[config.mk]
export PLATFORM = asap7
export DESIGN_NAME = prf_free_list
export DESIGN_NICKNAME = d
export VERILOG_FILES = /design/src/rtl/prf_free_list.sv
export SDC_FILE = /design/constraint.sdc
export NUM_CORES = 1
export LEC_CHECK = 0
export ABC_CLOCK_PERIOD_IN_PS = 520
export BUFFER_PORTS_ARGS = -buffer_cell BUFx4_ASAP7_75t_R
export CORE_MARGIN = 1.2
export CORE_UTILIZATION = 46
export CORNER = TC
export DETAILED_ROUTE_END_ITERATION = 8
export PLACE_DENSITY = 0.76
export SYNTH_ARGS = -nofsm -noshare
export SYNTH_HDL_FRONTEND = slang
export SYNTH_SLANG_ARGS = --single-unit
[constraint.sdc]
# times in ps, capacitances in fF
create_clock -name i_clock -period 520 [get_ports i_clock]
set_input_delay 130 -clock i_clock [delete_from_list [all_inputs] [get_ports i_clock]]
set_output_delay 130 -clock i_clock [all_outputs]
set_load 2 [all_outputs]
[src/rtl/prf_free_list.sv]
// Free list of physical register tags for a 2-wide rename stage.
// A circular FIFO hands out the oldest free tags, reclaims retired tags, and rewinds on flush.
module prf_free_list #(
  parameter int PRF_SIZE = 64,
  parameter int ARF_SIZE = 32,
  parameter int PRF_IDX  = 6
) (
  input  logic               i_clock,
  input  logic               i_reset,          // asynchronous, active-low
  input  logic               i_used_1,
  input  logic               i_used_2,
  input  logic               i_retire_valid_1,
  input  logic [PRF_IDX-1:0] i_retire_old_1,
  input  logic               i_retire_valid_2,
  input  logic [PRF_IDX-1:0] i_retire_old_2,
  input  logic               i_flush,
  output logic [PRF_IDX-1:0] o_free_reg_1,
  output logic [PRF_IDX-1:0] o_free_reg_2,
  output logic               o_free_valid_1,
  output logic               o_free_valid_2,
  output logic [PRF_IDX:0]   o_free_count
);

  localparam int D     = PRF_SIZE - ARF_SIZE;
  localparam int PTR_W = $clog2(D);
  localparam int CNT_W = PRF_IDX + 1;

  typedef logic [PTR_W-1:0] ptr_t;

  // Modular add that stays correct even when D is not a power of two.
  function automatic ptr_t ptr_add(input ptr_t p, input logic [1:0] n);
    logic [PTR_W:0] s;
    s = {1'b0, p} + (PTR_W+1)'(n);
    if (s >= (PTR_W+1)'(D)) s = s - (PTR_W+1)'(D);
    return s[PTR_W-1:0];
  endfunction

  logic [PRF_IDX-1:0] r_fifo [D];
  ptr_t               r_head;
  ptr_t               r_tail;
  logic [CNT_W-1:0]   r_count;

  logic [1:0]         w_alloc_req;
  logic [1:0]         w_alloc;
  logic [1:0]         w_freed;
  logic [CNT_W-1:0]   w_req_ext;
  logic [CNT_W:0]     w_count_sum;
  ptr_t               w_head_next;
  ptr_t               w_tail_next;
  ptr_t               w_wr_idx_2;

  assign w_alloc_req = {1'b0, i_used_1} + {1'b0, i_used_2};
  assign w_freed     = {1'b0, i_retire_valid_1} + {1'b0, i_retire_valid_2};
  assign w_req_ext   = CNT_W'(w_alloc_req);

  // Requests beyond the available count are dropped; flush cancels allocation entirely.
  always_comb begin
    w_alloc = w_alloc_req;
    if (i_flush)                   w_alloc = '0;
    else if (w_req_ext > r_count)  w_alloc = r_count[1:0];
  end

  assign w_head_next = ptr_add(r_head, w_alloc);
  assign w_tail_next = ptr_add(r_tail, w_freed);
  // A lone slot-2 retirement lands at tail, otherwise right behind slot 1.
  assign w_wr_idx_2  = ptr_add(r_tail, {1'b0, i_retire_valid_1});
  assign w_count_sum = {1'b0, r_count} - (CNT_W+1)'(w_alloc) + (CNT_W+1)'(w_freed);

  always_ff @(posedge i_clock or negedge i_reset) begin
    if (!i_reset) begin
      // NOTE: the array is reset, not left uninitialised: its reset contents ARE the initial free list.
      for (int i = 0; i < D; i++) r_fifo[i] <= PRF_IDX'(ARF_SIZE + i);
      r_head  <= '0;
      r_tail  <= '0;
      r_count <= CNT_W'(D);
    end else begin
      // NOTE: non-blocking assignments so every update here sees the pre-edge state.
      if (i_retire_valid_1) r_fifo[r_tail]     <= i_retire_old_1;
      if (i_retire_valid_2) r_fifo[w_wr_idx_2] <= i_retire_old_2;
      r_tail <= w_tail_next;
      if (i_flush) begin
        // Tail marks the committed head, so rewinding to it frees every speculative tag.
        r_head  <= w_tail_next;
        r_count <= CNT_W'(D);
      end else begin
        r_head  <= w_head_next;
        r_count <= w_count_sum[CNT_W-1:0];
      end
    end
  end

  assign o_free_reg_1   = r_fifo[r_head];
  assign o_free_reg_2   = r_fifo[ptr_add(r_head, 2'd1)];
  assign o_free_valid_1 = (r_count >= CNT_W'(1));
  assign o_free_valid_2 = (r_count >= CNT_W'(2));
  assign o_free_count   = r_count;

  a_no_over_alloc : assert property (@(posedge i_clock) disable iff (!i_reset)
    !i_flush |-> (w_req_ext <= r_count));

  a_no_overflow : assert property (@(posedge i_clock) disable iff (!i_reset)
    !i_flush |-> (w_count_sum <= (CNT_W+1)'(D)));

endmodule
# Word-level counts from Yosys, hierarchy flattened
# Cells that the tools add are included.
# totals
inputBits,19
register_bits,209
# op_classes
mux,22
add_sub_neg,12
n_bitwise,4
magnitude_cmp,13
n_reduce_logical,2
# op_table
cell,count
$bwmux 192,2
$mux 192,2
$bmux 6 s5,2
$demux 6 s5,2
$ge 6x6->1 const B,8
$mux 6,6
$mux 5,5
$not 5->6,4
$sub 5x1->5 const B,4
$add 5x2->6,2
$lt 6x1->1 const B,2
$add 7x2->7,1
$ge 7x1->1 const B,1
$ge 7x2->1 const B,1
$gt 2x7->1,1
$mux 7,1
$sub 7x2->7,1
$add 5x1->6,1
$add 5x1->6 const B,1
$add 1x1->2,2
$mux 2,2
$logic_and 1x1->1,2

# Depth between registers and ports, before layout
# Gate-level depths: netlist of run 1.
# logic_depth
depth_word,10
mapped_depth,13
ltp_nobuf,12

# Worst setup path after synthesis of run 1
# No wires, ideal clock.
# synth_timing
path_kind,input to register
from,input i_flush
to,register r_count[5] (netlist: o_free_count[5])
n_path_buf,1
slack_ps,29.8
stages,11
setup_ps,25.1
t_arrival_ps,465.1
cell_sequence,BUFx2 > OR2x2 > INVx1 > FAx1 > FAx1 > INVx1 > FAx1 > NOR2x1 > AO32x1 > XNOR2x2 > NAND2x1
# synth_via
elab_chain_len,4
# synth_lines
item,line_no,rtl
from (decl),16,"input logic i_flush,"
$mux 2,59,if (i_flush) w_alloc = '0;
$sub 7x2->7,67,"assign w_count_sum = {1'b0, r_count} - (CNT_W+1)'(w_alloc) + (CNT_W+1)'(w_freed);"
$add 7x2->7,67,
$mux 7 *,81,if (i_flush) begin
to (signal assigned),75,r_count <= CNT_W'(D);
to (signal assigned),84,r_count <= CNT_W'(D);
to (signal assigned),87,r_count <= w_count_sum[CNT_W-1:0];
to (decl),41,logic [CNT_W-1:0] r_count;
# Mark *: on every way between the ends. The rest lies on a longest branch, timed or not.

# Final worst setup path of run 1
# layout_timing
from,register r_head[2]
to,output o_free_reg_2[1]
# layout_via
elab_chain_len,7
# layout_lines
item,line_no,rtl
from (decl),39,ptr_t r_head;
from (signal assigned),83,r_head <= w_tail_next;
from (signal assigned),86,r_head <= w_head_next;
$add 5x1->6 *,33,"s = {1'b0, p} + (PTR_W+1)'(n);"
$sub 5x1->5 / $ge 6x6->1 (equally long branches),34,if (s >= (PTR_W+1)'(D)) s = s - (PTR_W+1)'(D);
$mux 5 *,34,
$not 5->6 (implied by the code) *,93,"assign o_free_reg_2 = r_fifo[ptr_add(r_head, 2'd1)];"
$bmux 6 s5 *,93,
$mux 6 (implied by the code) * (2 in a row),93,
to (decl),18,"output logic [PRF_IDX-1:0] o_free_reg_2,"
# Mark *: on every way between the ends. The rest lies on a longest branch, timed or not. The select of a mux whose other input is x is not followed.

==> results_dict.tcl, run 1 <==
set metrics [dict create \
    synth_warnings 1 \
    setup_viol 12 \
    h-tree-depth 1 \
    drtAntennaViolNets 0 \
    routed_wl_um 6120 \
    clock-sinks 209 \
    reg2reg_depth 12 \
    grt_max_degree 73 \
    finalNonFillerCells 1985 \
    multi_input_area_sq_um 111 \
    die_h_um 23.8 \
    initial_core_util_pct 46.9 \
    critical_path.max_stage_delay_ps 69 \
    path_max_fanout 7 \
    clk_pin_slew_ps 16 \
    crit_family "buffers and inverters" \
    postSynthCellCount 1625 \
    finalHoldViolCount 0 \
    startpoint_type "flip-flop" \
    vdd_drop_max_uv 4780 \
    layout-drive-gt1-share_pct 23.6 \
    rsz0062_at_grt "true" \
    overflow 0 \
    routed_via_density 9.12 \
    cts_buffer_depth 3 \
    finalCritPeriodShare_pct 107 \
    crit_required_ps 390 \
    cpMostUsedCell "AO21x1" \
    cts_tree "done" \
    synth_area_sq_um 210 \
    fill_cells 2202 \
    drt_iter0_drc 713 \
    ys_top_cells_by_area "DFFASRHQNx1 38%, AO21x1 8.7%, OA211x2 8.5%, NAND2x1 6.0%, AO32x1 5.9%" \
    p_leak_nw 163 \
    hp-class "input pin to async pin" \
    cp-end-kind "output port" \
    fin_area_sq_um 234 \
    gr-usage-all-layers_pct 12.5 \
    drcViolationCount 0 \
    wl_m4_um 1110 \
    std_cell_rows 78 \
    wl_per_cell_um 3.08 \
    wl_m3_um 2980 \
    clock_latency_ps 83 \
    path_class "flip-flop to output port" \
    cts_hold_buf 0 \
    drv_cap 0 \
    holdWs_ps 54.0 \
    core_sq_um 448 \
    io_pins 40 \
    die_area_sq_um 565 \
    dpl.cell_count 1934 \
    critical_path.cell_chain "BUFx10 -> OR3x1 -> BUFx3 -> OR2x2 -> XNOR2x2 -> AO21x1 -> AO21x1 -> OA31x2 -> BUFx6f" \
    syn_area_per_cell_sq_um 0.129 \
    crit_buf_inv 3 \
    seq_area_frac_synth_pct 37.7 \
    vias 18100 \
    status "finished with violations" \
    grt_pass1_vias 15222 \
    finalClockSkew_ps 6.48 \
    drtPass1Iterations 4 \
    r2r-start "o_free_count[5]" \
    placed_area_sq_um 222 \
    slowest_stage "DFFASRHQNx1" \
    synthToLayoutAreaGrowth_pct 11.3 \
    synth.distinct_cells 37 \
    timing.fmax_mhz 1810 \
    synth_largest_area_cell "DFFASRHQNx1" \
    routabilityCongestion 0.651 \
    antenna_cells 0 \
    root_buffer "BUFx8" \
    hpwl_um 4050 \
    drt-m2-wl_um 1830 \
    ys_seq_elements 209 \
    synth_top_area_share_pct 37.7 \
    grt_pass1_wl_um 8910 \
    nets 1846 \
    rr_endpoint "o_free_count[5]" \
    port-buffer-count 39 \
    setup_ws_ps -33.9 \
    cts_buffers 14 \
    slew_violations 0 \
    postSynth.asyncResetShare_pct 100 \
    r2r_slack_ps 45 \
    fin_crit_ps 554 \
    maxSlewHeadroom_pct 51.1 \
    die_w_um 23.8 \
    tightest_slew_ps 157 \
    seq_area_sq_um 79.2 \
    violations "setup timing" \
    synthFlopType "DFFASRHQNx1" \
    powerDensity_nw_per_um2 15800 \
    cp.arrival_ps 424 \
]
[where the power goes]
group	switching, W	internal (W)
combinational	0.00115	0.00118
sequential	0.000192	0.000775
clock	0.000176	0.000218
total	0.00152	0.00218
[area by class of cell]
class | count | area share (%)
multi-input combinational | 1075 | 47.6
sequential | 209 | 33.9
timing repair buffer | 119 | 6.64
tie | 209 | 3.91
inverter | 194 | 3.67
clock buffer | 22 | 2.33
tap | 156 | 1.95
clock inverter | 1 | 0.0499
[layer usage]
metal  vias to the layer above  part of all wire [%]  global-route usage, %
M7                           -                     0                      0
M6                           0                 0.049                      0
M5                           2                   3.3                   2.65
M4                         225                    18                   3.46
M3                        2104                    49                   25.3
M2                        9742                    30                   29.6
M1                        6027                     -                      -
[through the flow]
stage | total power, W | util (%) | setup WS, ps | TNS [ps]
finish | 0.00370 | 52.2 | -33.9 | -320
global route | 0.00378 | 52.2 | -40.8 | -410
CTS | 0.00360 | 51.8 | -32.0 | -278
detailed placement | 0.00308 | 49.6 | -2.90 | -2.90
global placement | 0.00306 | 49.6 | 0.633 | 0
floorplan | 0.00269 | - | 29.8 | 0
[timing repair]
item	in CTS	in global routing
gates resized for setup	56	22
endpoints found under the setup margin	12	12
cloned	8	3
setup buffers	10	8
hold endpoints to repair	0	0
pin swaps	7	9
[placed cells by master (no fill, tap or decap), drive strengths merged, types with 36 or more instances in the layout]
cell,instances
NOR2,85
BUF,141
OR3,67
TIEHI,209
INV,195
AO22,36
OA211,153
AND3,55
NAND2,143
AO32,107
DFFASRHQN,209
AO21,209
AO221,59
OA21,43
[how the worst max path moves through the flow]
stage / from / to / slack (ps) / cells past startpoint
global placement: i_used_1 / o_free_count[5] / 0.6 / 13
floorplan: i_flush / o_free_count[5] / 30 / 11
CTS: r_head[2] / o_free_reg_2[5] / -32 / 10
detailed placement: i_used_1 / o_free_count[5] / -3 / 13
global route: r_head[2] / o_free_reg_2[1] / -41 / 9
finish: r_head[2] / o_free_reg_2[1] / -34 / 9
[synth_stat cells, types with 2 or more instances]
master / instances
AND2x2: 31
AND3x1: 50
AND3x2: 4
AND4x1: 8
AND4x2: 5
AO21x1: 209
AO221x1: 59
AO22x1: 36
AO32x1: 107
AOI21x1: 17
BUFx2: 123
BUFx3: 16
BUFx6f: 6
DFFASRHQNx1: 209
FAx1: 5
INVx1: 191
INVx2: 2
NAND2x1: 143
NOR2x1: 84
OA211x2: 153
OA21x2: 43
OAI21x1: 10
OR2x2: 19
OR3x1: 67
XNOR2x2: 15
XOR2x2: 2
[cell families (layout without fill, tap and decap cells)]
logic type,Yosys count,after routing,synth area share [%]
DFF,209,209,37.7
buffers and inverters,340,336,9.47
other,1,209,0.0208
and+or+nand+nor,415,415,17.6
adders and majority gates,5,5,0.486
AOI/OAI and AO/OA,637,637,33.4
xor gates and xnor gates,18,18,1.38
[state kept, by name, indices dropped and copies added (netlist names)]
| signal | cells |
|---|---|
| r_fifo | 192 |
| o_free_count | 7 |
| r_head | 5 |
| r_tail | 5 |
(Power assumes the default switching activity.)
==> run 2: changes to the inputs <==
Settings changed: PLACE_DENSITY 0.76 to not set, REMOVE_ABC_BUFFERS set to 1.
==> results_dict.tcl, run 2 (synthesis results as in run 1) <==
set metrics [dict create \
    grt_max_degree 96 \
    grt.m2_usage_pct 33.5 \
    use_m3_pct 29.3 \
    holdWs_ps 49.4 \
    cp.arrival_ps 416 \
    grt_pass1_wl_um 9670 \
    finalClockSkew_ps 7.06 \
    port-buffer-count 39 \
    h-tree-depth 1 \
    drt_iter0_drc 624 \
    maxSlewHeadroom_pct 53.0 \
    powerDensity_nw_per_um2 15900 \
    rsz0062_at_grt "true" \
    clk_pin_slew_ps 16 \
    path_max_fanout 7 \
    timing.fmax_mhz 1830 \
    antenna_cells 0 \
    power.share.sequential_pct 25.4 \
    std_cell_rows 78 \
    tightest_slew_ps 150 \
    fin_area_sq_um 238 \
    drt-m2-wl_um 2350 \
    cp-end-kind "output port" \
    root_buffer "BUFx8" \
    wl_m4_um 896 \
    regMostFlops "r_fifo" \
    core_sq_um 448 \
    clkPwrFrac_pct 10.1 \
    drcViolationCount 0 \
    hp-class "input pin to async pin" \
    status "finished with violations" \
    largest_register_ffs 192 \
    initial_core_util_pct 46.9 \
    vias 18464 \
    clock-sinks 209 \
    vdd_drop_max_uv 7480 \
    crit_required_ps 390 \
    path_class "flip-flop to output port" \
    startpoint_type "flip-flop" \
    routabilityCongestion 0.597 \
    hpwl_um 4140 \
    io_pins 40 \
    placed_area_sq_um 222 \
    violations "setup timing" \
    die_w_um 23.8 \
    seq_area_sq_um 79.2 \
    netSwitchingFraction_pct 41.6 \
    drtAntennaViolNets 0 \
    multi_input_area_sq_um 112 \
    cts_buffer_depth 3 \
    slew_violations 0 \
    p_int_w 0.00221 \
    synthToLayoutAreaGrowth_pct 13.3 \
    wl_per_cell_um 3.40 \
    layout_common_cells "209 x DFFASRHQNx1, 209 x TIEHIx1, 208 x AO21x1, 189 x INVx1, 153 x OA211x2" \
    grt_util_m4_pct 2.84 \
    finalCritPeriodShare_pct 105 \
    comb_power_share_pct 64.5 \
    overflow 0 \
    die_area_sq_um 565 \
    grt_pass1_vias 15375 \
    finalHoldViolCount 0 \
    layout-drive-gt1-share_pct 24.8 \
    dpl.cell_count 1935 \
    drtPass1Iterations 4 \
    cts_tree "done" \
    routed_via_density 9.17 \
    p_leak_nw 168 \
    power.switching_w 0.00158 \
    finalNonFillerCells 2014 \
    setup_viol 12 \
    drv_cap 0 \
    top_usage_layer "M2" \
    nets 1876 \
    setup_ws_ps -26.1 \
    gr-usage-all-layers_pct 13.9 \
    fin_crit_ps 546 \
    clock_latency_ps 84 \
    wl_m3_um 3420 \
    fill_cells 2497 \
    die_h_um 23.8 \
    routed_wl_um 6850 \
    cts_buffers 15 \
]
run 2: cell type report:
type | count | share of cell area, %
clock inverters | 5 | 0.214
clock buffers | 18 | 1.97
repair buffers | 146 | 8.19
flip-flops and latches | 209 | 33.3
multi-input cells | 1077 | 46.9
well taps | 156 | 1.91
inverters | 194 | 3.64
tie cells | 209 | 3.84
run 2: power by group through the flow:
stage | logic, W | registers [W] | clock network, W
final | 0.00244 | 0.000964 | 0.000382
after floorplan | 0.00157 | 0.00107 | 0
after global routing | 0.00251 | 0.000976 | 0.000395
after detailed placement | 0.00212 | 0.000971 | 0
after global placement | 0.00211 | 0.000972 | 0
after CTS | 0.00235 | 0.000961 | 0.000380
run 2: path summary, 6_finish.rpt:
path	slack, ps	start	to	cells after the start
max	-26	r_head[2]	o_free_reg_2[5]	10
max reg2reg	44	o_free_count[5]	o_free_count[5]	12
max in group asynchronous	259	i_reset	r_fifo[47]	3
min in group i_clock	70	r_fifo[88]	r_fifo[88]	2
min	49	i_reset	r_fifo[112]	1
min reg2reg	70	r_fifo[88]	r_fifo[88]	2
run 2: through the flow:
step	power [W]	worst slack, ps	utilization [%]	setup TNS [ps]
6_report	0.00379	-26.1	53.1	-255
5_1_grt	0.00388	-35.9	53.1	-362
4_1_cts	0.00369	-25.6	52.6	-235
3_5_place_dp	0.00309	-7.71	49.6	-8.47
3_3_place_gp	0.00309	0.654	49.6	0
2_1_floorplan	0.00264	-748	-	-10343
run 2: critical path: stages, from the launching register on:
cell	delay (ps)
DFFASRHQNx1	59
BUFx6f	26
BUFx12f	23
BUFx12f	20
OAI21x1	25
AND2x4	35
OR3x1	30
OA211x2	35
OR3x1	31
OA21x2	22
BUFx6f	19
run 2: per-layer routing:
| layer | share of wire, % | vias up |
|---|---|---|
| M1 | - | 6086 |
| M2 | 34 | 10539 |
| M3 | 50 | 1699 |
| M4 | 13 | 138 |
| M5 | 2.7 | 2 |
| M6 | 0 | 0 |
| M7 | 0 | - |
run 2: what timing repair did:
item	CTS	global route
setup buffers	27	2
pin swaps	24	27
cloned	18	8
resized for setup	104	22
hold buffers	0	0
setup endpoints to repair	12	12
==> run 3: changes to the inputs <==
Settings changed: SETUP_SLACK_MARGIN set to 40.0.
==> results_dict.tcl, run 3 (synthesis results as in run 1) <==
set metrics [dict create \
    status "finished with violations" \
    violations "setup timing" \
    tightest_slew_ps 130 \
    finalHoldViolCount 0 \
    hpwl_um 4140 \
    layout_common_cells "209 x DFFASRHQNx1, 209 x TIEHIx1, 208 x AO21x1, 189 x INVx1, 153 x OA211x2" \
    finalCritPeriodShare_pct 105 \
    routabilityCongestion 0.597 \
    clock-sinks 209 \
    r2r-start "o_free_count[5]" \
    p_leak_nw 169 \
    port-buffer-count 39 \
    antenna_cells 0 \
    die_area_sq_um 565 \
    nets 1881 \
    gr-usage-all-layers_pct 13.9 \
    clock_latency_ps 85 \
    critical_path.max_stage_delay_ps 59 \
    cp-end-kind "output port" \
    core_sq_um 448 \
    fill_cells 2495 \
    io_pins 40 \
    finalNonFillerCells 2019 \
    netSwitchingFraction_pct 41.6 \
    finalClockSkew_ps 7.35 \
    cts_buffer_depth 3 \
    timing.fmax_mhz 1820 \
    h-tree-depth 1 \
    maxSlewHeadroom_pct 59.3 \
    cts_hold_buf 0 \
    cts_buffers 15 \
    crit_buf_inv 4 \
    rsz0062_at_grt "true" \
    drt_iter0_drc 673 \
    clk_pin_slew_ps 17 \
    rr_endpoint "o_free_count[3]" \
    critical_path.cell_chain "BUFx6f -> BUFx12f -> BUFx12f -> NAND2x1 -> OA211x2 -> OR3x1 -> OA211x2 -> OR3x1 -> OA21x2 -> BUFx6f" \
    reg2reg_depth 11 \
    root_buffer "BUFx8" \
    drcViolationCount 0 \
    clkPwrFrac_pct 10.1 \
    grt_pass1_vias 15375 \
    powerDensity_nw_per_um2 15900 \
    comb_power_share_pct 64.6 \
    routed_wl_um 6850 \
    power.switching_w 0.00158 \
    grt_pass1_wl_um 9670 \
    layout-drive-gt1-share_pct 25.0 \
    die_w_um 23.8 \
    vdd_drop_max_uv 7460 \
    slew_violations 0 \
    setup_ws_ps -28.2 \
    dpl.cell_count 1935 \
    wl_per_cell_um 3.39 \
    drv_cap 0 \
    path_class "flip-flop to output port" \
    vias 18412 \
    synthToLayoutAreaGrowth_pct 13.5 \
    largest_register_ffs 192 \
    drtAntennaViolNets 0 \
    std_cell_rows 78 \
    drtPass1Iterations 5 \
    p_int_w 0.00222 \
    crit_required_ps 390 \
    grt_max_degree 96 \
    initial_core_util_pct 46.9 \
    crit_family "compound AO/OA/AOI/OAI gates" \
    r2r_slack_ps 56 \
    routed_via_density 9.12 \
    startpoint_type "flip-flop" \
    regMostFlops "r_fifo" \
    fin_crit_ps 548 \
    wl_m3_um 3420 \
    cp.arrival_ps 418 \
    drt-m2-wl_um 2320 \
    setup_viol 12 \
    path_max_fanout 8 \
    tns_ps -264 \
    hp-class "input pin to async pin" \
    wl_m4_um 937 \
    die_h_um 23.8 \
    overflow 0 \
    slowest_stage "DFFASRHQNx1" \
    cts_tree "done" \
    power.share.sequential_pct 25.4 \
]
-- run 3: worst register-to-register path: stages (launching register included) --
cell and delay (ps):
DFFASRHQNx1 65, AND4x2 45, AO21x1 23, OR2x2 22
INVx1 14, FAx1 81, FAx1 41, INVx1 25
FAx1 42, XNOR2x2 47, XNOR2x2 28, AND2x2 19
-- run 3: final cells by class --
class	instances	area [sq um]	share of cell area, %
multi-input cells	1077	112	46.9
flip-flops and latches	209	79.2	33.2
clock buffers	18	4.69	1.97
repair buffers	151	19.9	8.36
well taps	156	4.55	1.91
clock inverters	5	0.510	0.214
inverters	194	8.66	3.63
tie cells	209	9.14	3.83
-- run 3: worst max path at each step --
stage	slack, ps	from	end	depth (start not counted)
6_report	-28	r_head[2]	o_free_reg_1[2]	10
3_5_place_dp	-8	i_used_1	o_free_count[5]	13
2_1_floorplan	-748	r_head[2]	o_free_reg_2[1]	5
4_1_cts	-26	r_head[2]	o_free_reg_1[2]	10
5_1_grt	-36	r_head[2]	o_free_reg_2[5]	10
3_3_place_gp	0.7	i_used_1	o_free_count[5]	13
-- run 3: repair_timing --
| action | CTS | global route |
|---|---|---|
| resized for setup | 104 | 23 |
| setup endpoints to repair | 12 | 14 |
| setup buffers | 27 | 7 |
| pin swaps | 24 | 32 |
| cloned | 18 | 8 |
-- run 3: stage by stage --
step	hold slack [ps]	instance area, sq um	power, W	worst slack, ps	utilization (%)
4_1_cts	57.9	236	0.00369	-25.6	52.6
3_5_place_dp	69.9	222	0.00309	-7.71	49.6
3_3_place_gp	69.8	222	0.00309	0.654	49.6
5_1_grt	46.5	238	0.00389	-35.9	53.2
6_report	48.6	238	0.00380	-28.2	53.2
2_1_floorplan	68.0	208	0.00264	-748	-
-- run 3: power groups by stage --
stage                     sequential [W]  combinational [W]  clock [W]
after CTS                       0.000961            0.00235   0.000380
after global placement          0.000972            0.00211          0
after global routing            0.000976            0.00252   0.000395
after detailed placement        0.000971            0.00212          0
after floorplan                  0.00107            0.00157          0
final                           0.000963            0.00245   0.000383
-- run 3: routing by layer --
| layer | vias to the layer above | global-route usage [%] |
|---|---|---|
| M7 | - | 0 |
| M6 | 0 | 0 |
| M5 | 2 | 2.21 |
| M4 | 151 | 2.84 |
| M3 | 1801 | 29.3 |
| M2 | 10362 | 33.5 |
| M1 | 6096 | - |
